This run uses the IHP SG13G2 PDK with a modified .lib file. The gates' delay, capacitance and power values were changed, so the results differ from those of the original IHP SG13G2. The other PDK files (.lef, .gds, wire RC) are unchanged.

$ cat config.mk
export PLATFORM = ihp-sg13g2
export DESIGN_NAME = pkt_bundled_tx
export DESIGN_NICKNAME = d
export VERILOG_FILES = /design/src/rtl/pkt_bundled_tx.sv
export SDC_FILE = /design/constraint.sdc
export NUM_CORES = 1
export LEC_CHECK = 0
export BUFFER_PORTS_ARGS = -buffer_cell sg13g2_buf_1
export CAP_MARGIN = 20
export CORE_ASPECT_RATIO = 1.4
export CORE_MARGIN = 17
export CORE_UTILIZATION = 45
export CTS_BUF_LIST = sg13g2_buf_16
export DETAILED_ROUTE_END_ITERATION = 12
export LIB_FILES = /design/modified/sg13g2_stdcell_typ_1p20V_25C.lib
export PLACE_DENSITY = 0.63
export SLEW_MARGIN = 20
export SYNTH_ARGS = -nofsm -noshare
export SYNTH_HDL_FRONTEND = slang
export SYNTH_SLANG_ARGS = --single-unit
$ cat constraint.sdc
create_clock -name clk -period 3.7 [get_ports clk]
set_clock_uncertainty 0.2 [all_clocks]
set_input_delay 0.185 -clock clk [delete_from_list [all_inputs] [get_ports clk]]
set_output_delay 0.185 -clock clk [all_outputs]
set_load 0.05 [all_outputs]
$ cat src/rtl/pkt_bundled_tx.sv
// Clocked 2-phase bundled-data packet source: numbered multi-word packets, tail flagged in Data[1].
// Latency: start -> first req toggle = 1 (LOAD) + SETUP_CYCLES cycles; ack seen SYNC_STAGES cycles after it lands.
// Backpressure: one word in flight; waits in WAIT_ACK until synchronised ack matches req, flags a stall after TIMEOUT.
module pkt_bundled_tx #(
    parameter int WORD_WIDTH   = 32,
    parameter int SETUP_CYCLES = 2,
    parameter int GAP_CYCLES   = 4,
    parameter int SYNC_STAGES  = 2,
    parameter int TIMEOUT      = 1024
) (
    input  logic                  clk,
    input  logic                  reset,
    input  logic                  start,
    input  logic [15:0]           num_packets,
    input  logic [5:0]            pkt_len,
    output logic                  req,
    input  logic                  ack,
    output logic [WORD_WIDTH-1:0] Data,
    output logic [15:0]           PacketTX,
    output logic                  busy,
    output logic                  Finished,
    output logic                  timeout_err
);

    localparam int PW = WORD_WIDTH - 8;
    localparam int SW = (SETUP_CYCLES > 1) ? $clog2(SETUP_CYCLES) : 1;
    localparam int GW = (GAP_CYCLES > 1) ? $clog2(GAP_CYCLES) : 1;
    localparam int TW = $clog2(TIMEOUT + 1);

    typedef struct packed {
        logic [PW-1:0] pkt;
        logic [5:0]    wrd;
        logic          tail;
        logic          head;
    } word_t;

    typedef enum logic [2:0] {
        IDLE,
        LOAD,
        SETUP,
        WAIT_ACK,
        GAP,
        DONE
    } state_t;

    state_t                 state_q, state_d;
    logic                   req_q, req_d;
    word_t                  data_q, data_d;
    logic [15:0]            pkt_tx_q, pkt_tx_d;
    logic                   fin_q, fin_d;
    logic                   to_err_q, to_err_d;
    logic [15:0]            num_q, num_d;
    logic [5:0]             len_q, len_d;
    logic [15:0]            pkt_idx_q, pkt_idx_d;
    logic [5:0]             word_idx_q, word_idx_d;
    logic [SW-1:0]          setup_cnt_q, setup_cnt_d;
    logic [GW-1:0]          gap_cnt_q, gap_cnt_d;
    logic [TW-1:0]          to_cnt_q, to_cnt_d;
    logic [SYNC_STAGES-1:0] ack_sync_q;
    logic                   ack_s;
    logic                   is_tail;
    logic                   is_last_pkt;
    logic                   xfer_done;

    function automatic word_t make_word(input logic [15:0] pkt, input logic [5:0] wrd,
                                        input logic [5:0] len);
        word_t w;
        w.pkt  = PW'(pkt);
        w.wrd  = wrd;
        w.tail = (wrd == len - 6'd1);
        w.head = (wrd == 6'd0);
        return w;
    endfunction

    // ack is asynchronous to clk; only the last stage is ever compared against req.
    always_ff @(posedge clk or posedge reset) begin
        if (reset) begin
            ack_sync_q <= '0;
        end else begin
            ack_sync_q <= {ack_sync_q[SYNC_STAGES-2:0], ack};
        end
    end

    assign ack_s       = ack_sync_q[SYNC_STAGES-1];
    assign xfer_done   = (ack_s == req_q);
    assign is_tail     = (word_idx_q == len_q - 6'd1);
    assign is_last_pkt = (pkt_idx_q == num_q - 16'd1);

    always_ff @(posedge clk or posedge reset) begin
        if (reset) begin
            state_q     <= IDLE;
            req_q       <= 1'b0;
            data_q      <= '0;
            pkt_tx_q    <= '0;
            fin_q       <= 1'b0;
            to_err_q    <= 1'b0;
            num_q       <= '0;
            len_q       <= 6'd1;
            pkt_idx_q   <= '0;
            word_idx_q  <= '0;
            setup_cnt_q <= '0;
            gap_cnt_q   <= '0;
            to_cnt_q    <= '0;
        end else begin
            state_q     <= state_d;
            req_q       <= req_d;
            data_q      <= data_d;
            pkt_tx_q    <= pkt_tx_d;
            fin_q       <= fin_d;
            to_err_q    <= to_err_d;
            num_q       <= num_d;
            len_q       <= len_d;
            pkt_idx_q   <= pkt_idx_d;
            word_idx_q  <= word_idx_d;
            setup_cnt_q <= setup_cnt_d;
            gap_cnt_q   <= gap_cnt_d;
            to_cnt_q    <= to_cnt_d;
        end
    end

    always_comb begin
        state_d     = state_q;
        req_d       = req_q;
        data_d      = data_q;
        pkt_tx_d    = pkt_tx_q;
        fin_d       = fin_q;
        to_err_d    = to_err_q;
        num_d       = num_q;
        len_d       = len_q;
        pkt_idx_d   = pkt_idx_q;
        word_idx_d  = word_idx_q;
        setup_cnt_d = setup_cnt_q;
        gap_cnt_d   = gap_cnt_q;
        to_cnt_d    = to_cnt_q;

        case (state_q)
            IDLE, DONE: begin
                if (start) begin
                    num_d      = num_packets;
                    len_d      = (pkt_len == 6'd0) ? 6'd1 : pkt_len;
                    pkt_tx_d   = '0;
                    pkt_idx_d  = '0;
                    word_idx_d = '0;
                    if (num_packets == 16'd0) begin
                        state_d = DONE;
                        fin_d   = 1'b1;
                    end else begin
                        state_d = LOAD;
                        fin_d   = 1'b0;
                    end
                end
            end
            LOAD: begin
                setup_cnt_d = '0;
                state_d     = SETUP;
            end
            SETUP: begin
                if (setup_cnt_q == SW'(SETUP_CYCLES - 1)) begin
                    req_d    = ~req_q;
                    to_cnt_d = '0;
                    state_d  = WAIT_ACK;
                end else begin
                    setup_cnt_d = setup_cnt_q + SW'(1);
                end
            end
            WAIT_ACK: begin
                if (to_cnt_q != TW'(TIMEOUT)) begin
                    to_cnt_d = to_cnt_q + TW'(1);
                end
                if (to_cnt_q == TW'(TIMEOUT - 1)) begin
                    to_err_d = 1'b1;
                end
                if (xfer_done) begin
                    if (!is_tail) begin
                        word_idx_d = word_idx_q + 6'd1;
                        state_d    = LOAD;
                    end else begin
                        pkt_tx_d = pkt_tx_q + 16'd1;
                        if (is_last_pkt) begin
                            state_d = DONE;
                            fin_d   = 1'b1;
                        end else begin
                            pkt_idx_d  = pkt_idx_q + 16'd1;
                            word_idx_d = '0;
                            gap_cnt_d  = '0;
                            state_d    = (GAP_CYCLES == 0) ? LOAD : GAP;
                        end
                    end
                end
            end
            GAP: begin
                if (gap_cnt_q == GW'(GAP_CYCLES - 1)) begin
                    state_d = LOAD;
                end else begin
                    gap_cnt_d = gap_cnt_q + GW'(1);
                end
            end
            default: begin
                state_d = IDLE;
            end
        endcase

        // Data changes only on entry to LOAD, so it leads the req edge by SETUP_CYCLES+1 cycles.
        if (state_d == LOAD) begin
            data_d = make_word(pkt_idx_d, word_idx_d, len_d);
        end
    end

    assign req         = req_q;
    assign Data        = data_q;
    assign PacketTX    = pkt_tx_q;
    assign Finished    = fin_q;
    assign timeout_err = to_err_q;
    assign busy        = (state_q == LOAD) || (state_q == SETUP) ||
                         (state_q == WAIT_ACK) || (state_q == GAP);

endmodule
$ cat ihp-sg13g2_excerpts/config.mk
# From ihp-sg13g2/config.mk (excerpt)
# A value set with ?= is a default, which the design's own settings replace.
export DONT_USE_CELLS += \
sg13g2_lgcp_1 \
sg13g2_sighold \
sg13g2_slgcp_1 \
sg13g2_dfrbp_2
export IO_PLACER_V ?= Metal2
export IO_PLACER_H ?= Metal3
export CORE_MARGIN ?= 17.5
export PLACE_DENSITY ?= 0.65
export MIN_ROUTING_LAYER    ?= Metal2
export MAX_ROUTING_LAYER    ?= Metal5
$ cat ihp-sg13g2_excerpts/tech.lef
# From ihp-sg13g2/lef/sg13g2_tech.lef (excerpt)
LAYER Metal1
  TYPE ROUTING ;
  DIRECTION HORIZONTAL ;
  PITCH 0.42 ;
  WIDTH 0.16 ;
END Metal1
LAYER Metal2
  TYPE ROUTING ;
  DIRECTION VERTICAL ;
  PITCH 0.48 ;
  WIDTH 0.20 ;
END Metal2
LAYER Metal3
  TYPE ROUTING ;
  DIRECTION HORIZONTAL ;
  PITCH 0.42 ;
  WIDTH 0.20 ;
END Metal3
LAYER Metal4
  TYPE ROUTING ;
  DIRECTION VERTICAL ;
  PITCH 0.48 ;
  WIDTH 0.20 ;
END Metal4
LAYER Metal5
  TYPE ROUTING ;
  DIRECTION HORIZONTAL ;
  PITCH 0.42 ;
  WIDTH 0.20 ;
END Metal5
# From ihp-sg13g2/lef/sg13g2_stdcell.lef (excerpt)
SITE CoreSite
  CLASS CORE ;
  SIZE 0.48 BY 3.78 ;
END CoreSite
$ cat ihp-sg13g2_excerpts/setRC.tcl
# From ihp-sg13g2/setRC.tcl (excerpt)
# Resistance in kohm and capacitance in pF, per um of wire. Final timing uses extracted values instead.
set_layer_rc -layer Metal2 -resistance 2.53519E-03 -capacitance 1.69121E-04
set_layer_rc -layer Metal3 -resistance 1.54329E-03 -capacitance 1.82832E-04
set_layer_rc -layer Metal4 -resistance 6.31424E-04 -capacitance 1.66454E-04
set_layer_rc -layer Metal5 -resistance 6.84051E-04 -capacitance 8.57431E-05
set_wire_rc -signal -resistance 2.07259E-03 -capacitance 1.73072E-04
set_wire_rc -clock -resistance 2.48603E-03 -capacitance 1.44812E-04
$ cat ihp-sg13g2_excerpts/modified/cells.lib
/* Modified .lib (not the original IHP SG13G2 values) */
/* An excerpt, not the whole library; the values are the modified ones that the flow read. It holds,
   for a selection of cell families, the type with the most instances after synthesis (run 1). It
   also covers part of the worst setup path after layout (run 1). Some of that path's arcs have
   their delay table, with only the index points near the path's slews and loads. Of an arc's
   conditions, only those that set its delay on the path are kept. Further tables are examples, with
   their first few index points only. Other cells, attributes and tables are omitted. */
/* /design/modified/sg13g2_stdcell_typ_1p20V_25C.lib (modified) */
library (sg13g2_stdcell_typ_1p20V_25C) {
  delay_model : table_lookup;
  capacitive_load_unit (1,pf);
  leakage_power_unit : "1pW";
  time_unit : "1ns";
  voltage_unit : "1V";
  input_threshold_pct_fall : 50;
  input_threshold_pct_rise : 50;
  nom_voltage : 1.2;
  output_threshold_pct_fall : 50;
  output_threshold_pct_rise : 50;
  slew_lower_threshold_pct_fall : 20;
  slew_lower_threshold_pct_rise : 20;
  slew_upper_threshold_pct_fall : 80;
  slew_upper_threshold_pct_rise : 80;
  power_lut_template (POWER_7x7ds1) {
    variable_1 : input_transition_time;
    variable_2 : total_output_net_capacitance;
  }
  lu_table_template (TIMING_DELAY_7x7ds1) {
    variable_1 : input_net_transition;
    variable_2 : total_output_net_capacitance;
  }
  power_lut_template (passive_POWER_7x1ds1) {
    variable_1 : input_transition_time;
  }
  cell (sg13g2_a21oi_1) {
    area : 9.072;
    cell_leakage_power : 211.782;
    pin (Y) {
      direction : "output";
      function : "!((A1*A2)+B1)";
    }
    pin (A1) {
      direction : "input";
      capacitance : 0.00232072;
    }
    pin (A2) {
      direction : "input";
      capacitance : 0.00234811;
    }
    pin (B1) {
      direction : "input";
      capacitance : 0.00221628;
    }
  }
  cell (sg13g2_a221oi_1) {
    area : 14.5152;
    pin (Y) {
      direction : "output";
      function : "!((A1*A2)+(B1*B2)+C1)";
      timing () {
        related_pin : "A2";
        timing_sense : negative_unate;
        timing_type : combinational;
        when : "(A1 * B1 * !B2 * !C1)";
        cell_rise (TIMING_DELAY_7x7ds1) {
          index_1 ("0.0186, 0.0966");
          index_2 ("0.001, 0.0234");
          values ( \
            "0.100828, 0.270537", \
            "0.126555, 0.297333" \
          );
        }
      }
    }
    pin (A1) {
      direction : "input";
      capacitance : 0.00228424;
    }
    pin (A2) {
      direction : "input";
      capacitance : 0.0023119;
    }
    pin (B1) {
      direction : "input";
      capacitance : 0.00225189;
    }
    pin (B2) {
      direction : "input";
      capacitance : 0.00232585;
    }
    pin (C1) {
      direction : "input";
      capacitance : 0.00219904;
    }
  }
  cell (sg13g2_and2_1) {
    area : 9.072;
    cell_leakage_power : 261.459;
    pin (X) {
      direction : "output";
      function : "(A*B)";
    }
    pin (A) {
      direction : "input";
      capacitance : 0.00272054;
    }
    pin (B) {
      direction : "input";
      capacitance : 0.00271365;
    }
  }
  cell (sg13g2_and3_1) {
    area : 12.7008;
    pin (X) {
      direction : "output";
      function : "(A*B*C)";
      timing () {
        related_pin : "B";
        timing_sense : positive_unate;
        timing_type : combinational;
        cell_rise (TIMING_DELAY_7x7ds1) {
          index_1 ("0.3294, 0.6408");
          index_2 ("0.001, 0.0234, 0.039");
          values ( \
            "0.203314, 0.291566, 0.33968", \
            "0.256005, 0.351949, 0.400224" \
          );
        }
      }
    }
    pin (A) {
      direction : "input";
      capacitance : 0.00271322;
    }
    pin (B) {
      direction : "input";
      capacitance : 0.00269042;
    }
    pin (C) {
      direction : "input";
      capacitance : 0.00269905;
    }
  }
  cell (sg13g2_buf_1) {
    area : 7.2576;
    cell_leakage_power : 205.19;
    pin (X) {
      direction : "output";
      function : "A";
      timing () {
        related_pin : "A";
        timing_sense : positive_unate;
        timing_type : combinational;
        cell_rise (TIMING_DELAY_7x7ds1) {
          index_1 ("0.0186, 0.0966");
          index_2 ("0.001, 0.0234");
          values ( \
            "0.0506949, 0.117621", \
            "0.0846338, 0.152213" \
          );
        }
      }
    }
    pin (A) {
      direction : "input";
      capacitance : 0.00210495;
    }
  }
  cell (sg13g2_dfrbpq_1) {
    area : 48.9888;
    cell_leakage_power : 883.193;
    pin (Q) {
      direction : "output";
      function : "IQ";
      timing () {
        related_pin : "CLK";
        timing_sense : non_unate;
        timing_type : rising_edge;
        cell_fall (TIMING_DELAY_7x7ds1) {
          index_1 ("0.0186, 0.0966");
          index_2 ("0.001, 0.0234");
          values ( \
            "0.161999, 0.219574", \
            "0.201489, 0.259196" \
          );
        }
      }
    }
    pin (CLK) {
      direction : "input";
      capacitance : 0.00243732;
      internal_power () {
        rise_power (passive_POWER_7x1ds1) {
          index_1 ("0.0186, 0.0966");
          values ( \
            "0.00773276, 0.00746235" \
          );
        }
      }
    }
    pin (D) {
      direction : "input";
      capacitance : 0.00124927;
    }
    pin (RESET_B) {
      direction : "input";
      capacitance : 0.00447626;
    }
    ff (IQ,IQN) {
      clear : "RESET_B'";
      clocked_on : "CLK";
      next_state : "D";
    }
  }
  cell (sg13g2_inv_1) {
    area : 5.4432;
    cell_leakage_power : 67.4134;
    pin (Y) {
      direction : "output";
      function : "!(A)";
      timing () {
        related_pin : "A";
        timing_sense : negative_unate;
        timing_type : combinational;
        cell_rise (TIMING_DELAY_7x7ds1) {
          index_1 ("0.0186, 0.0966, 0.174");
          index_2 ("0.001, 0.0234");
          values ( \
            "0.0226212, 0.0933866", \
            "0.0438167, 0.140117", \
            "0.0544052, 0.177133" \
          );
        }
      }
    }
    pin (A) {
      direction : "input";
      capacitance : 0.00275275;
    }
  }
  cell (sg13g2_mux2_1) {
    area : 18.144;
    cell_leakage_power : 379.362;
    pin (X) {
      direction : "output";
      function : "(!S*A0)+(S*A1)";
      timing () {
        related_pin : "A0";
        timing_sense : positive_unate;
        timing_type : combinational;
        cell_rise (TIMING_DELAY_7x7ds1) {
          index_1 ("0.0186, 0.0966");
          index_2 ("0.001, 0.0234, 0.039");
          values ( \
            "0.0668757, 0.126655, 0.16423", \
            "0.0969375, 0.156998, 0.194655" \
          );
        }
      }
      internal_power () {
        related_pin : "S";
        rise_power (POWER_7x7ds1) {
          index_1 ("0.0186, 0.0966");
          index_2 ("0.001, 0.0234");
          values ( \
            "0.00490146, 0.00510698", \
            "0.00485213, 0.00504723" \
          );
        }
      }
    }
    pin (A0) {
      direction : "input";
      capacitance : 0.00269713;
    }
    pin (A1) {
      direction : "input";
      capacitance : 0.00279807;
    }
    pin (S) {
      direction : "input";
      capacitance : 0.0048988;
    }
  }
  cell (sg13g2_nand2_1) {
    area : 7.2576;
    cell_leakage_power : 170.616;
    pin (Y) {
      direction : "output";
      function : "!(A*B)";
    }
    pin (A) {
      direction : "input";
      capacitance : 0.00300137;
    }
    pin (B) {
      direction : "input";
      capacitance : 0.00309724;
    }
  }
  cell (sg13g2_nand3_1) {
    area : 9.072;
    pin (Y) {
      direction : "output";
      function : "!(A*B*C)";
      timing () {
        related_pin : "B";
        timing_sense : negative_unate;
        timing_type : combinational;
        cell_fall (TIMING_DELAY_7x7ds1) {
          index_1 ("0.174, 0.3294");
          index_2 ("0.001, 0.0234");
          values ( \
            "0.0858288, 0.226604", \
            "0.106392, 0.274589" \
          );
        }
      }
    }
    pin (A) {
      direction : "input";
      capacitance : 0.00299496;
    }
    pin (B) {
      direction : "input";
      capacitance : 0.00312987;
    }
    pin (C) {
      direction : "input";
      capacitance : 0.00309834;
    }
  }
  cell (sg13g2_nor2_1) {
    area : 7.2576;
    cell_leakage_power : 131.019;
    pin (Y) {
      direction : "output";
      function : "!(A+B)";
    }
    pin (A) {
      direction : "input";
      capacitance : 0.00261498;
    }
    pin (B) {
      direction : "input";
      capacitance : 0.00251039;
    }
  }
  cell (sg13g2_nor4_1) {
    area : 10.8864;
    pin (Y) {
      direction : "output";
      function : "!(A+B+C+D)";
      timing () {
        related_pin : "A";
        timing_sense : negative_unate;
        timing_type : combinational;
        cell_rise (TIMING_DELAY_7x7ds1) {
          index_1 ("0.0186, 0.0966, 0.174");
          index_2 ("0.001, 0.0234");
          values ( \
            "0.0984895, 0.325212", \
            "0.119987, 0.347372", \
            "0.13431, 0.363785" \
          );
        }
      }
    }
    pin (A) {
      direction : "input";
      capacitance : 0.0025686;
    }
    pin (B) {
      direction : "input";
      capacitance : 0.00258258;
    }
    pin (C) {
      direction : "input";
      capacitance : 0.0025562;
    }
    pin (D) {
      direction : "input";
      capacitance : 0.00243603;
    }
  }
  cell (sg13g2_o21ai_1) {
    area : 9.072;
    cell_leakage_power : 179.829;
    pin (Y) {
      direction : "output";
      function : "!((A1+A2)*B1)";
      timing () {
        related_pin : "A1";
        timing_sense : negative_unate;
        timing_type : combinational;
        cell_rise (TIMING_DELAY_7x7ds1) {
          index_1 ("0.0186, 0.0966");
          index_2 ("0.001, 0.0234, 0.039");
          values ( \
            "0.0701836, 0.234808, 0.347533", \
            "0.100116, 0.268834, 0.381856" \
          );
        }
      }
      internal_power () {
        related_pin : "B1";
        rise_power (POWER_7x7ds1) {
          index_1 ("0.0186, 0.0966, 0.174");
          index_2 ("0.001, 0.0234");
          values ( \
            "0.00136365, 0.00177718", \
            "0.00124016, 0.00158713", \
            "0.00135955, 0.00147065" \
          );
        }
      }
    }
    pin (A1) {
      direction : "input";
      capacitance : 0.00404586;
    }
    pin (A2) {
      direction : "input";
      capacitance : 0.00400872;
    }
    pin (B1) {
      direction : "input";
      capacitance : 0.00385156;
    }
  }
  cell (sg13g2_or4_1) {
    area : 14.5152;
    cell_leakage_power : 189.887;
    pin (X) {
      direction : "output";
      function : "(A+B+C+D)";
      timing () {
        related_pin : "A";
        timing_sense : positive_unate;
        timing_type : combinational;
        cell_fall (TIMING_DELAY_7x7ds1) {
          index_1 ("0.0966, 0.174");
          index_2 ("0.001, 0.0234");
          values ( \
            "0.176383, 0.248548", \
            "0.192061, 0.264746" \
          );
        }
      }
    }
    pin (A) {
      direction : "input";
      capacitance : 0.00232906;
    }
    pin (B) {
      direction : "input";
      capacitance : 0.00224744;
    }
    pin (C) {
      direction : "input";
      capacitance : 0.00221795;
    }
    pin (D) {
      direction : "input";
      capacitance : 0.00214406;
    }
  }
  cell (sg13g2_tielo) {
    area : 7.2576;
    cell_leakage_power : 117.431;
    pin (L_LO) {
      direction : "output";
      function : "0";
    }
  }
  cell (sg13g2_xor2_1) {
    area : 14.5152;
    cell_leakage_power : 295.707;
    pin (X) {
      direction : "output";
      function : "(A^B)";
      timing () {
        related_pin : "A";
        timing_sense : non_unate;
        timing_type : combinational;
        cell_rise (TIMING_DELAY_7x7ds1) {
          index_1 ("0.0186, 0.0966, 0.174");
          index_2 ("0.001, 0.0234, 0.039");
          values ( \
            "0.0557899, 0.181134, 0.266981", \
            "0.0829726, 0.212579, 0.298706", \
            "0.0996075, 0.239048, 0.325897" \
          );
        }
      }
    }
    pin (A) {
      direction : "input";
      capacitance : 0.00442386;
    }
    pin (B) {
      direction : "input";
      capacitance : 0.00395442;
    }
  }
}
The following results are with the modified .lib, not the original.
Word level (Yosys, flattened, before mapping)
Cells that the tools add are included.
Storage, ports and cells
  register bits after elaboration: 106
  output and inout port bits: 52
  word-level logic and storage cells: 108
  input bits: 26
Operators by class
  reduce and logical (&&, ||, !) cells: 19
  equality and inequality tests: 21
  bitwise gates (word level): 1
  $add $sub $neg: 9
  multiplexer cells: 41
Operators by type and width (count)
  $mux 16: 7
  $pmux 16 s2: 2
  $mux 6: 7
  $add 16x1->16 const B: 2
  $mux 11: 2
  $pmux 11 s2: 1
  $mux 3: 6
  $eq 16x16->1: 1
  $logic_not 16->1: 1
  $ne 2x2->1 const B: 8
  $sub 16x1->16 const B: 1
  $pmux 3 s5: 1
  $eq 6x6->1: 2
  $logic_not 6->1: 2
  $pmux 6 s2: 1
  $sub 6x1->6 const B: 2
  $add 11x1->11 const B: 1
  $eq 11x10->1 const B: 1
  $ne 11x11->1 const B: 1
  $reduce_and 5->1: 2
  $mux 2: 4
  $reduce_bool 2->1: 4
  $mux 1: 7
  $add 6x1->6 const B: 1
  other kinds (16): 24

Longest topological paths before layout
Gate-level depths: netlist (run 1).
  depth after elaboration: 7
  gate-level depth with buffers: 14

Worst setup path after synthesis (run 1)
Ideal clock, no wire load.
  path type: reg2reg
  from: reg num_q[1]
  to: reg data_q (netlist bit Data[1])
  setup time: 0.140 ns
  setup slack: 1.634 ns
  buffers on the path: 2
  data arrival time: 1.727 ns
  clock period less this slack: 2.066 ns
  stages on the path, launching flop included: 13
  cells stage by stage: dfrbpq_1 buf_16 nor4_2 nand3_1 or4_1 a221oi_1 and4_1 buf_8 a21oi_2 o21ai_1 and3_1 a21oi_1 a221oi_1
Between the ends
  longest elaborated chain between the ends: 7
  elaborated cells between the ends (all ways): 12
  classes of those cells: add/sub (1); eq/ne (3); mux (8)
RTL lines
  start, declared: RTL line 52  | logic [15:0] num_q, num_d;
  start signal, assigned: RTL line 111  | num_q <= num_d;
  $sub 16x1->16: RTL line 87  | assign is_last_pkt = (pkt_idx_q == num_q - 16'd1);
  $eq 16x16->1: RTL line 87
  $mux 6: RTL line 179  | if (is_last_pkt) begin
  $mux 6: RTL line 174  | if (!is_tail) begin
  $mux 6: RTL line 173  | if (xfer_done) begin
  $pmux 6 s2: RTL line 136  | case (state_q)
  named net word_idx_d[3]: RTL line 55  | logic [5:0] word_idx_q, word_idx_d;
  $eq 6x6->1: RTL line 70  | w.tail = (wrd == len - 6'd1);
  end signal, assigned: RTL line 107  | data_q <= data_d;
  end, declared: RTL line 48  | word_t data_q, data_d;
The timed path passes the listed nets, and every way through them passes these cells.
A chain may end at the register's enable or synchronous reset.

Worst setup path in the final report (run 1)
  from: reg num_q[4]
  to: reg data_q (netlist bit Data[1])
The elaborated chain is that of the path after synthesis.

Use of the excerpt's cells after synthesis (run 1)
Instances and area
  dfrbpq_1: count 106, total area 5192.8 µm²
  nor2_1: count 50, total area 362.9 µm²
  o21ai_1: count 47, total area 426.4 µm²
  mux2_1: count 45, total area 816.5 µm²
  nand2_1: count 43, total area 312.1 µm²
  buf_1: count 41, total area 297.6 µm²
  nand3_1: count 39, total area 353.8 µm²
  inv_1: count 35, total area 190.5 µm²
  xor2_1: count 23, total area 333.8 µm²
  a21oi_1: count 22, total area 199.6 µm²
  nor4_1: count 11, total area 119.8 µm²
  and2_1: count 10, total area 90.7 µm²
  a221oi_1: count 9, total area 130.6 µm²
  or4_1: count 8, total area 116.1 µm²
  and3_1: count 8, total area 101.6 µm²
  tielo: count 1, total area 7.3 µm²
  types not in the excerpt (19): count 142, total area 1779.7 µm²
  total: count 640, total area 10831.7 µm²

Slew, load and delay along the final worst setup path (run 1)
Extracted parasitics: loads include the wires, and delays are computed at the effective capacitance, not at the whole load.
Start of the path
  path type: reg2reg
  clock arrival at the launching flip-flop: 0.2129 ns
Arc by arc
  dfrbpq_1: timing arc CLK -> Q, edges rise -> fall, input wire delay 0.0000 ns, input transition 0.0256 ns, load capacitance 0.0224 pF, cell delay 0.2204 ns, output arrival 0.4333 ns
  nor4_1: timing arc A -> Y, edges fall -> rise, input wire delay 0.0002 ns, input transition 0.0800 ns, load capacitance 0.0178 pF, cell delay 0.2857 ns, output arrival 0.7192 ns
  nand3_1: timing arc B -> Y, edges rise -> fall, input wire delay 0.0004 ns, input transition 0.2924 ns, load capacitance 0.0152 pF, cell delay 0.2035 ns, output arrival 0.9231 ns
  or4_1: timing arc A -> X, edges fall -> fall, input wire delay 0.0003 ns, input transition 0.1567 ns, load capacitance 0.0121 pF, cell delay 0.2244 ns, output arrival 1.1478 ns
  a221oi_1: timing arc A2 -> Y, edges fall -> rise, input wire delay 0.0002 ns, input transition 0.0585 ns, load capacitance 0.0043 pF, cell delay 0.1391 ns, output arrival 1.2871 ns
  and4_1: timing arc D -> X, edges rise -> rise, input wire delay 0.0000 ns, input transition 0.1039 ns, load capacitance 0.0453 pF, cell delay 0.3440 ns, output arrival 1.6312 ns
  a21oi_2: timing arc A2 -> Y, edges rise -> fall, input wire delay 0.0004 ns, input transition 0.2142 ns, load capacitance 0.0196 pF, cell delay 0.1233 ns, output arrival 1.7549 ns
  o21ai_1: timing arc A1 -> Y, edges fall -> rise, input wire delay 0.0003 ns, input transition 0.0796 ns, load capacitance 0.0300 pF, cell delay 0.3092 ns, output arrival 2.0644 ns
  and3_1: timing arc B -> X, edges rise -> rise, input wire delay 0.0003 ns, input transition 0.3346 ns, load capacitance 0.0065 pF, cell delay 0.2260 ns, output arrival 2.2906 ns
  a21oi_1: timing arc A2 -> Y, edges rise -> fall, input wire delay 0.0001 ns, input transition 0.0552 ns, load capacitance 0.0054 pF, cell delay 0.0650 ns, output arrival 2.3558 ns
  a221oi_1: timing arc A2 -> Y, edges fall -> rise, input wire delay 0.0001 ns, input transition 0.0574 ns, load capacitance 0.0047 pF, cell delay 0.1419 ns, output arrival 2.4977 ns
At the end point
  data arrival time: 2.4978 ns
  data required time: 3.5684 ns
  setup slack: 1.0706 ns

The following results are with the modified .lib, not the original.
==> results of run 1 <==
==> where the power goes <==
group | switching (mW) | internal [mW]
sequential | 0.235 | 1.43
combinational | 0.841 | 0.419
clock | 0.312 | 0.633
==> registers in the layout, summed over array words and instances (netlist names) <==
signal       flops
Data            24
Finished         1
PacketTX        16
ack_sync_q       2
gap_cnt_q        2
len_q            6
num_q           16
pkt_idx_q       16
req              1
setup_cnt_q      1
state_q          3
timeout_err      1
to_cnt_q        11
word_idx_q       6
==> synthesized netlist by cell type <==
cell	count
sg13g2_dfrbpq_1	106
sg13g2_nor2_1	50
sg13g2_o21ai_1	47
sg13g2_mux2_1	45
sg13g2_nand2_1	43
sg13g2_buf_1	41
sg13g2_nand3_1	39
sg13g2_inv_1	35
sg13g2_xor2_1	23
sg13g2_a21oi_1	22
sg13g2_xnor2_1	21
sg13g2_nor2b_1	20
sg13g2_nand4_1	18
sg13g2_nor3_1	17
sg13g2_nand2b_1	13
sg13g2_nor4_1	11
sg13g2_and2_1	10
sg13g2_a221oi_1	9
sg13g2_a21o_1	8
sg13g2_and3_1	8
sg13g2_and4_1	8
sg13g2_buf_4	8
sg13g2_or4_1	8
sg13g2_a22oi_1	6
sg13g2_buf_8	4
sg13g2_nand3b_1	4
sg13g2_or2_1	3
sg13g2_a21oi_2	2
sg13g2_buf_16	2
sg13g2_nor3_2	2
sg13g2_nor4_2	2
sg13g2_or3_2	2
sg13g2_buf_2	1
sg13g2_mux2_2	1
sg13g2_tielo	1
==> path summary, 6_finish.rpt <==
kind	slack [ns]	to	cells past startpoint	start
min in group asynchronous	0.25	Data[1]$_DFFE_PP0P_	3	reset
worst max register to register	1.07	Data[1]$_DFFE_PP0P_	10	num_q[4]$_DFFE_PP0P_
max in group asynchronous	2.29	Data[16]$_DFFE_PP0P_	6	reset
worst min-delay path	0.0001	ack_sync_q[1]$_DFF_PP0_	0	ack_sync_q[0]$_DFF_PP0_
worst min register to register	0.0001	ack_sync_q[1]$_DFF_PP0_	0	ack_sync_q[0]$_DFF_PP0_
worst max-delay path	1.07	Data[1]$_DFFE_PP0P_	10	num_q[4]$_DFFE_PP0P_
==> area by class of cell <==
type	instances	area share, %
repair buffers	128	9.11
inverters	35	1.56
flip-flops and latches	106	42.6
multi-input cells	442	39.7
tie cells	8	0.476
clock buffers	17	6.33
clock inverters	6	0.268
==> worst max-delay path, delay by kind of cell, from the launching register on <==
family	cells	cell delay [ns]
DFF	1	0.22
AOI/OAI and AO/OA	5	0.78
and+or+nand+nor	5	1.28
==> stage by stage <==
| stage | worst slack [ns] | area, µm² |
|---|---|---|
| 6_report | 1.07 | 12200 |
| 5_1_grt | 0.910 | 12200 |
| 4_1_cts | 1.13 | 12200 |
| 3_5_place_dp | 1.16 | 11100 |
| 3_3_place_gp | 1.17 | 11100 |
| 2_1_floorplan | 1.31 | 10900 |
==> routing by layer <==
layer	vias to the layer above	global-route usage [%]	routed length (µm)
Metal5	-	0	0
Metal4	0	0.123	674
Metal3	104	11.4	8310
Metal2	2202	20.8	11500
Metal1	2477	-	-
==> what timing repair did <==
item / CTS / global route
setup buffers: 0 / 0
hold endpoints to repair: 20 / 0
hold buffers: 20 / 0
==> cell families (layout without fill, tap and decap cells) <==
kind of cell / after synthesis / in the layout / synth area share, %
other cells: 1 / 8 / 0.0670
buf+inv: 91 / 186 / 7.37
xor+xnor: 44 / 44 / 5.90
compound gates: 94 / 94 / 8.79
mux: 46 / 46 / 7.72
flops: 106 / 106 / 47.9
simple gates: 258 / 258 / 22.2
==> impl_metrics.prom, run 1 <==
# TYPE chip_impl_metric gauge
chip_impl_metric{name="via_count_of_the_first_global_routing_pass",unit=""} 4888
chip_impl_metric{name="crit_arrival",unit="ns"} 2.50
chip_impl_metric{name="timing.max_cap.violations",unit=""} 0
chip_impl_info{name="yosys-top-cells-area",value="sg13g2_dfrbpq_1 48%, sg13g2_mux2_1 7.5%, sg13g2_o21ai_1 3.9%"} 1
chip_impl_metric{name="grt-ovfl-total",unit=""} 0
chip_impl_info{name="hold_path.class",value="flop to flop"} 1
chip_impl_metric{name="dp_hpwl",unit="mm"} 15.8
chip_impl_metric{name="vias_per_cell",unit=""} 6.45
chip_impl_metric{name="final_layout_size_suffix_gt1_share",unit="%"} 3.50
chip_impl_metric{name="holdWs",unit="ns"} 0.0000968
chip_impl_metric{name="fp.dieW",unit="µm"} 165
chip_impl_info{name="ctsRootBufferMaster",value="sg13g2_buf_16"} 1
chip_impl_metric{name="starting_density_of_the_core",unit="%"} 45.7
chip_impl_metric{name="total_leakage_power",unit="nW"} 1560
chip_impl_metric{name="tightestPinTransition",unit="ns"} 0.356
chip_impl_metric{name="required",unit="ns"} 3.57
chip_impl_metric{name="synthesis.instances",unit=""} 640
chip_impl_metric{name="clk_pin_slew",unit="ns"} 0.03
chip_impl_metric{name="vdd.ir_drop.worst",unit="µV"} 2160
chip_impl_metric{name="grt_antenna_before_repair",unit=""} 0
chip_impl_metric{name="antenna-diode-count",unit=""} 0
chip_impl_metric{name="n_taps",unit=""} 0
chip_impl_info{name="critical_path.startpoint_type",value="flop"} 1
chip_impl_metric{name="post_layout_nonfiller_instances",unit=""} 742
chip_impl_metric{name="mean_post_synth_cell_area",unit="µm²"} 16.9
chip_impl_info{name="timing.critical_path.mode_cell",value="sg13g2_a221oi_1"} 1
chip_impl_metric{name="ys.warnings.count",unit=""} 1
chip_impl_metric{name="final_cycle_utilization_of_the_critical_path",unit="%"} 71.1
chip_impl_metric{name="wire_per_inst",unit="µm"} 27.6
chip_impl_metric{name="numPortBuffers",unit=""} 69
chip_impl_metric{name="fin_setup_tns",unit="ns"} 0
chip_impl_metric{name="post-route-util",unit="%"} 51.5
chip_impl_info{name="final_cell_mix",value="108 x sg13g2_buf_1, 106 x sg13g2_dfrbpq_1, 50 x sg13g2_nor2_1, 47 x sg13g2_o21ai_1, 45 x sg13g2_mux2_1"} 1
chip_impl_metric{name="finalCriticalPeriod",unit="ns"} 2.63
chip_impl_info{name="criticalPathCategory",value="flop to flop"} 1
chip_impl_metric{name="yosys.area.top_type_share",unit="%"} 47.9
chip_impl_metric{name="finalWeightedCongestion",unit=""} 0.533
chip_impl_metric{name="postSynthRegisterBits",unit=""} 106
chip_impl_metric{name="detail-route-antenna-nets",unit=""} 0
chip_impl_metric{name="timing.final.setup_violations",unit=""} 0
chip_impl_info{name="crit_path_cell_trace",value="nor4_1, nand3_1, or4_1, a221oi_1, and4_1, a21oi_2, o21ai_1, and3_1, a21oi_1, a221oi_1"} 1
chip_impl_info{name="violations",value="fanout limit"} 1
chip_impl_metric{name="p_per_area",unit="nW/µm²"} 318
chip_impl_metric{name="dr.first_iter.drc_count",unit=""} 277
chip_impl_metric{name="final_hold_viol_count",unit=""} 0
chip_impl_metric{name="cts-resized-gates",unit=""} 0
chip_impl_metric{name="die_height",unit="µm"} 218
chip_impl_metric{name="groute.usage.overall",unit="%"} 7.86
chip_impl_metric{name="timing.final.max_slew_violations",unit=""} 0
chip_impl_metric{name="totalPowerFinal",unit="mW"} 3.87
chip_impl_metric{name="crit_path_max_fanout",unit=""} 7
chip_impl_metric{name="cts.htree.levels",unit=""} 4
chip_impl_metric{name="num-fill-cells",unit=""} 1312
chip_impl_info{name="layout.cells.most_common",value="sg13g2_buf_1"} 1
chip_impl_info{name="rsz_0062_raised_after_global_routing",value="false"} 1
chip_impl_metric{name="pin_count",unit=""} 78
chip_impl_metric{name="via_count",unit=""} 4783
chip_impl_metric{name="design.die.area",unit="µm²"} 35900
chip_impl_info{name="outcome",value="finished, violations left"} 1
chip_impl_info{name="synthDominantAreaCellType",value="sg13g2_dfrbpq_1"} 1
chip_impl_info{name="end_kind",value="flop"} 1
chip_impl_metric{name="sequential_cell_area",unit="µm²"} 5190
chip_impl_metric{name="wirelength",unit="mm"} 20.4
chip_impl_metric{name="grt_pass1_wl",unit="mm"} 32.4
chip_impl_metric{name="detail_route.drc_violations",unit=""} 0
chip_impl_metric{name="flow.area_growth_from_synthesis",unit="%"} 12.5
chip_impl_metric{name="max_clock_buf_depth",unit=""} 2
chip_impl_metric{name="max_stage_delay",unit="ns"} 0.34
chip_impl_metric{name="largest_net_degree_at_the_start_of_global_routing",unit=""} 17
chip_impl_metric{name="layout.nets",unit=""} 764
chip_impl_metric{name="clk-insertion-delay-late",unit="ns"} 0.22
chip_impl_info{name="critical-path-slowest-cell",value="sg13g2_and4_1"} 1
chip_impl_metric{name="multi_input_area",unit="µm²"} 4830
chip_impl_metric{name="place.detailed.instances",unit=""} 699
chip_impl_metric{name="max_freq",unit="MHz"} 380
chip_impl_metric{name="yosysUniqueCellTypes",unit=""} 35
chip_impl_metric{name="slew-limit-headroom",unit="%"} 85.8
chip_impl_metric{name="drv_fanout",unit=""} 1
chip_impl_metric{name="syn-cell-area",unit="µm²"} 10800
chip_impl_metric{name="clkSinkCount",unit=""} 106
chip_impl_metric{name="placeable_core_area",unit="µm²"} 23700
chip_impl_info{name="tritoncts",value="built"} 1
chip_impl_metric{name="yosysSeqAreaShare",unit="%"} 47.9
chip_impl_metric{name="drt_pass1_iterations",unit=""} 4
chip_impl_metric{name="core.rowCount",unit=""} 48
chip_impl_metric{name="numCtsBuffers",unit=""} 17
Note: power is estimated with default switching activity, not from simulation.
==> run 2: changes to the inputs <==
--- a/config.mk
+++ b/config.mk
@@ -13,7 +13,7 @@
 export CTS_BUF_LIST = sg13g2_buf_16
 export DETAILED_ROUTE_END_ITERATION = 12
 export LIB_FILES = /design/modified/sg13g2_stdcell_typ_1p20V_25C.lib
-export PLACE_DENSITY = 0.63
+export PLACE_DENSITY = 0.66
 export SLEW_MARGIN = 20
 export SYNTH_ARGS = -nofsm -noshare
 export SYNTH_HDL_FRONTEND = slang
==> constraint.sdc (replaced) <==
create_clock -name clk -period 2.2 [get_ports clk]
set_clock_uncertainty 0.2 [all_clocks]
set_input_delay 0.11 -clock clk [delete_from_list [all_inputs] [get_ports clk]]
set_output_delay 0.11 -clock clk [all_outputs]
set_load 0.05 [all_outputs]
The following results are with the modified .lib, not the original.
==> run 2 against run 1 <==
Effect of this change: the run still ends with fanout limit unresolved; die area is the same; global-route usage about the same; cell count grew 4.6%; wire length is 0.51% higher; sequential cell count did not move; design area up 2.9%; non-clock buffer count grew 34; sequential share of layout area is 1.2 points lower; combinational power up 79%.
==> impl_metrics.prom, run 2 (same netlist as run 1, synthesis figures left out) <==
# TYPE chip_impl_metric gauge
chip_impl_metric{name="n_taps",unit=""} 0
chip_impl_metric{name="via_count",unit=""} 5022
chip_impl_metric{name="route.layer.metal2.wl",unit="mm"} 11.4
chip_impl_metric{name="placement.cell_area",unit="µm²"} 11200
chip_impl_metric{name="finalCriticalPeriod",unit="ns"} 2.14
chip_impl_info{name="ctsRootBufferMaster",value="sg13g2_buf_16"} 1
chip_impl_metric{name="largest_net_degree_at_the_start_of_global_routing",unit=""} 17
chip_impl_metric{name="timing.max_cap.violations",unit=""} 0
chip_impl_info{name="critical_path.startpoint_type",value="flop"} 1
chip_impl_metric{name="post-route-util",unit="%"} 52.9
chip_impl_metric{name="layout.nets",unit=""} 798
chip_impl_metric{name="final_hold_viol_count",unit=""} 0
chip_impl_metric{name="max_stage_delay",unit="ns"} 0.20
chip_impl_info{name="outcome",value="finished, violations left"} 1
chip_impl_metric{name="flow.area_growth_from_synthesis",unit="%"} 15.8
chip_impl_metric{name="max_clock_buf_depth",unit=""} 2
chip_impl_metric{name="total_leakage_power",unit="nW"} 1520
chip_impl_metric{name="design.die.area",unit="µm²"} 35900
chip_impl_metric{name="wl_metal4",unit="µm"} 706
chip_impl_metric{name="numPortBuffers",unit=""} 69
chip_impl_info{name="final_cell_mix",value="130 x sg13g2_buf_1, 105 x sg13g2_dfrbpq_1, 50 x sg13g2_nor2_1, 47 x sg13g2_o21ai_1, 45 x sg13g2_mux2_1"} 1
chip_impl_metric{name="timing.hold.worst_path_depth",unit=""} 0
chip_impl_metric{name="drv_fanout",unit=""} 1
chip_impl_info{name="crit_path_cell_trace",value="buf_2, or4_1, nor4_2, buf_1, nand2_1, nand4_1, buf_1, and4_1, a221oi_1, a221oi_1, xnor2_1, mux2_1, a221oi_1"} 1
chip_impl_metric{name="timing.final.max_slew_violations",unit=""} 0
chip_impl_info{name="top_layer",value="Metal4"} 1
chip_impl_metric{name="pin_count",unit=""} 78
chip_impl_metric{name="grt_pass1_wl",unit="mm"} 32.6
chip_impl_metric{name="p_per_area",unit="nW/µm²"} 528
chip_impl_metric{name="placeable_core_area",unit="µm²"} 23700
chip_impl_info{name="layout.cells.most_common",value="sg13g2_buf_1"} 1
chip_impl_metric{name="timing.final.setup_violations",unit=""} 0
chip_impl_metric{name="starting_density_of_the_core",unit="%"} 45.7
chip_impl_info{name="timing.critical_path.mode_cell",value="sg13g2_a221oi_1"} 1
chip_impl_metric{name="antenna-diode-count",unit=""} 0
chip_impl_metric{name="detail-route-antenna-nets",unit=""} 0
chip_impl_metric{name="grt-ovfl-total",unit=""} 0
chip_impl_info{name="tritoncts",value="built"} 1
chip_impl_metric{name="wirelength",unit="mm"} 20.6
chip_impl_metric{name="vdd.ir_drop.worst",unit="µV"} 4910
chip_impl_info{name="violations",value="fanout limit"} 1
chip_impl_info{name="timing.hold.worst.start",value="ack_sync_q[0]$_DFF_PP0_"} 1
chip_impl_metric{name="cts.htree.levels",unit=""} 4
chip_impl_metric{name="vias_per_cell",unit=""} 6.47
chip_impl_metric{name="via_count_of_the_first_global_routing_pass",unit=""} 5048
chip_impl_metric{name="required",unit="ns"} 2.08
chip_impl_metric{name="wire_length_on_metal3",unit="mm"} 8.45
chip_impl_metric{name="fp.dieW",unit="µm"} 165
chip_impl_metric{name="final_layout_size_suffix_gt1_share",unit="%"} 5.03
chip_impl_metric{name="crit_arrival",unit="ns"} 2.02
chip_impl_info{name="end_kind",value="flop"} 1
chip_impl_metric{name="detail_route.drc_violations",unit=""} 0
chip_impl_metric{name="dp_hpwl",unit="mm"} 15.9
chip_impl_metric{name="groute.usage.overall",unit="%"} 7.82
chip_impl_metric{name="final_cycle_utilization_of_the_critical_path",unit="%"} 97.5
chip_impl_info{name="rsz_0062_raised_after_global_routing",value="true"} 1
chip_impl_metric{name="totalPowerFinal",unit="mW"} 6.62
chip_impl_metric{name="tightestPinTransition",unit="ns"} 0.302
chip_impl_info{name="hold_path.class",value="flop to flop"} 1
chip_impl_info{name="startpoint",value="num_q[4]$_DFFE_PP0P_"} 1
chip_impl_metric{name="num-fill-cells",unit=""} 1312
chip_impl_metric{name="numCtsBuffers",unit=""} 17
chip_impl_metric{name="dr.first_iter.drc_count",unit=""} 266
chip_impl_info{name="critical-path-slowest-cell",value="sg13g2_or4_1"} 1
chip_impl_metric{name="reg2regPathDepth",unit=""} 13
chip_impl_metric{name="clk_pin_slew",unit="ns"} 0.03
chip_impl_metric{name="slew-limit-headroom",unit="%"} 88.0
chip_impl_metric{name="clkSinkCount",unit=""} 106
chip_impl_info{name="r2r-start",value="num_q[4]$_DFFE_PP0P_"} 1
chip_impl_metric{name="core.rowCount",unit=""} 48
chip_impl_metric{name="final_standard_cell_area_without_fillers",unit="µm²"} 12500
chip_impl_info{name="criticalPathCategory",value="flop to flop"} 1
chip_impl_metric{name="max_freq",unit="MHz"} 466
chip_impl_metric{name="clk-insertion-delay-late",unit="ns"} 0.22
chip_impl_metric{name="die_height",unit="µm"} 218
chip_impl_metric{name="largest_register_ffs",unit=""} 24
chip_impl_metric{name="wire_per_inst",unit="µm"} 26.5
chip_impl_metric{name="grt_antenna_before_repair",unit=""} 0
chip_impl_metric{name="crit_path_max_fanout",unit=""} 5
chip_impl_metric{name="drt_pass1_iterations",unit=""} 4
chip_impl_metric{name="finalWeightedCongestion",unit=""} 0.542
-- run 2: cell count changes in the layout (fill, tap and decap cells not counted), moves of 2 or more --
| cell | before | now |
|---|---|---|
| sg13g2_buf_4 | 0 | 2 |
| sg13g2_buf_2 | 0 | 4 |
| sg13g2_buf_1 | 108 | 130 |
| sg13g2_dlygate4sd3_1 | 20 | 25 |
-- run 2: cell type report --
| class | instances | area (µm²) | area share [%] |
|---|---|---|---|
| Tie cell | 8 | 58.1 | 0.463 |
| Clock inverter | 6 | 32.7 | 0.260 |
| Timing Repair Buffer | 162 | 1440 | 11.5 |
| Sequential cell | 106 | 5190 | 41.4 |
| Multi-Input combinational cell | 442 | 4850 | 38.7 |
| Clock buffer | 17 | 771 | 6.15 |
| Inverter | 35 | 192 | 1.53 |
-- run 2: final timing paths --
path | end | slack [ns]
setup / recovery | Data[1]$_DFFE_PP0P_ | 0.06
hold / removal | ack_sync_q[1]$_DFF_PP0_ | 0.005
setup reg to reg | Data[1]$_DFFE_PP0P_ | 0.06
hold reg to reg | ack_sync_q[1]$_DFF_PP0_ | 0.005
max in group asynchronous | word_idx_q[0]$_DFF_PP0_ | 0.87
min in group asynchronous | pkt_idx_q[15]$_DFF_PP0_ | 0.37
-- run 2: repair_timing --
item,4_1_cts,5_1_grt
resized for setup,1,7
hold endpoints to repair,26,0
setup buffers,2,8
pin swaps,2,8
setup endpoints to repair,4,29
hold buffers,25,0
-- run 2: power breakdown --
group / total (mW) / internal, mW / switching (mW)
Clock: 1.59 / 1.06 / 0.523
Combinational: 2.25 / 0.786 / 1.47
Sequential: 2.78 / 2.41 / 0.378
Total: 6.62 / 4.26 / 2.37
-- run 2: through the flow --
stage	setup WS, ns	instances	hold slack, ns	TNS (ns)
after floorplan	0.134	647	-0.0562	0
after global routing	-0.0701	776	0.0153	-0.337
after global placement	0.0613	718	-0.00158	0
final	0.0556	776	0.00514	0
after CTS	0.0158	768	0.00920	0
after detailed placement	-0.0304	718	-0.00220	-0.0402
-- run 2: metal layers --
layer | global-route usage, % | up-vias
Metal1 | - | 2554
Metal2 | 20.4 | 2323
Metal3 | 11.7 | 145
Metal4 | 0.0368 | 0
Metal5 | 0 | -
-- run 2: critical path: cells and delay by family (launching register included) --
family	cells	cell delay [ns]
flops	1	0.19
xor+xnor	1	0.17
compound gates	3	0.34
simple gates	5	0.65
buf+inv	3	0.31
mux	1	0.16
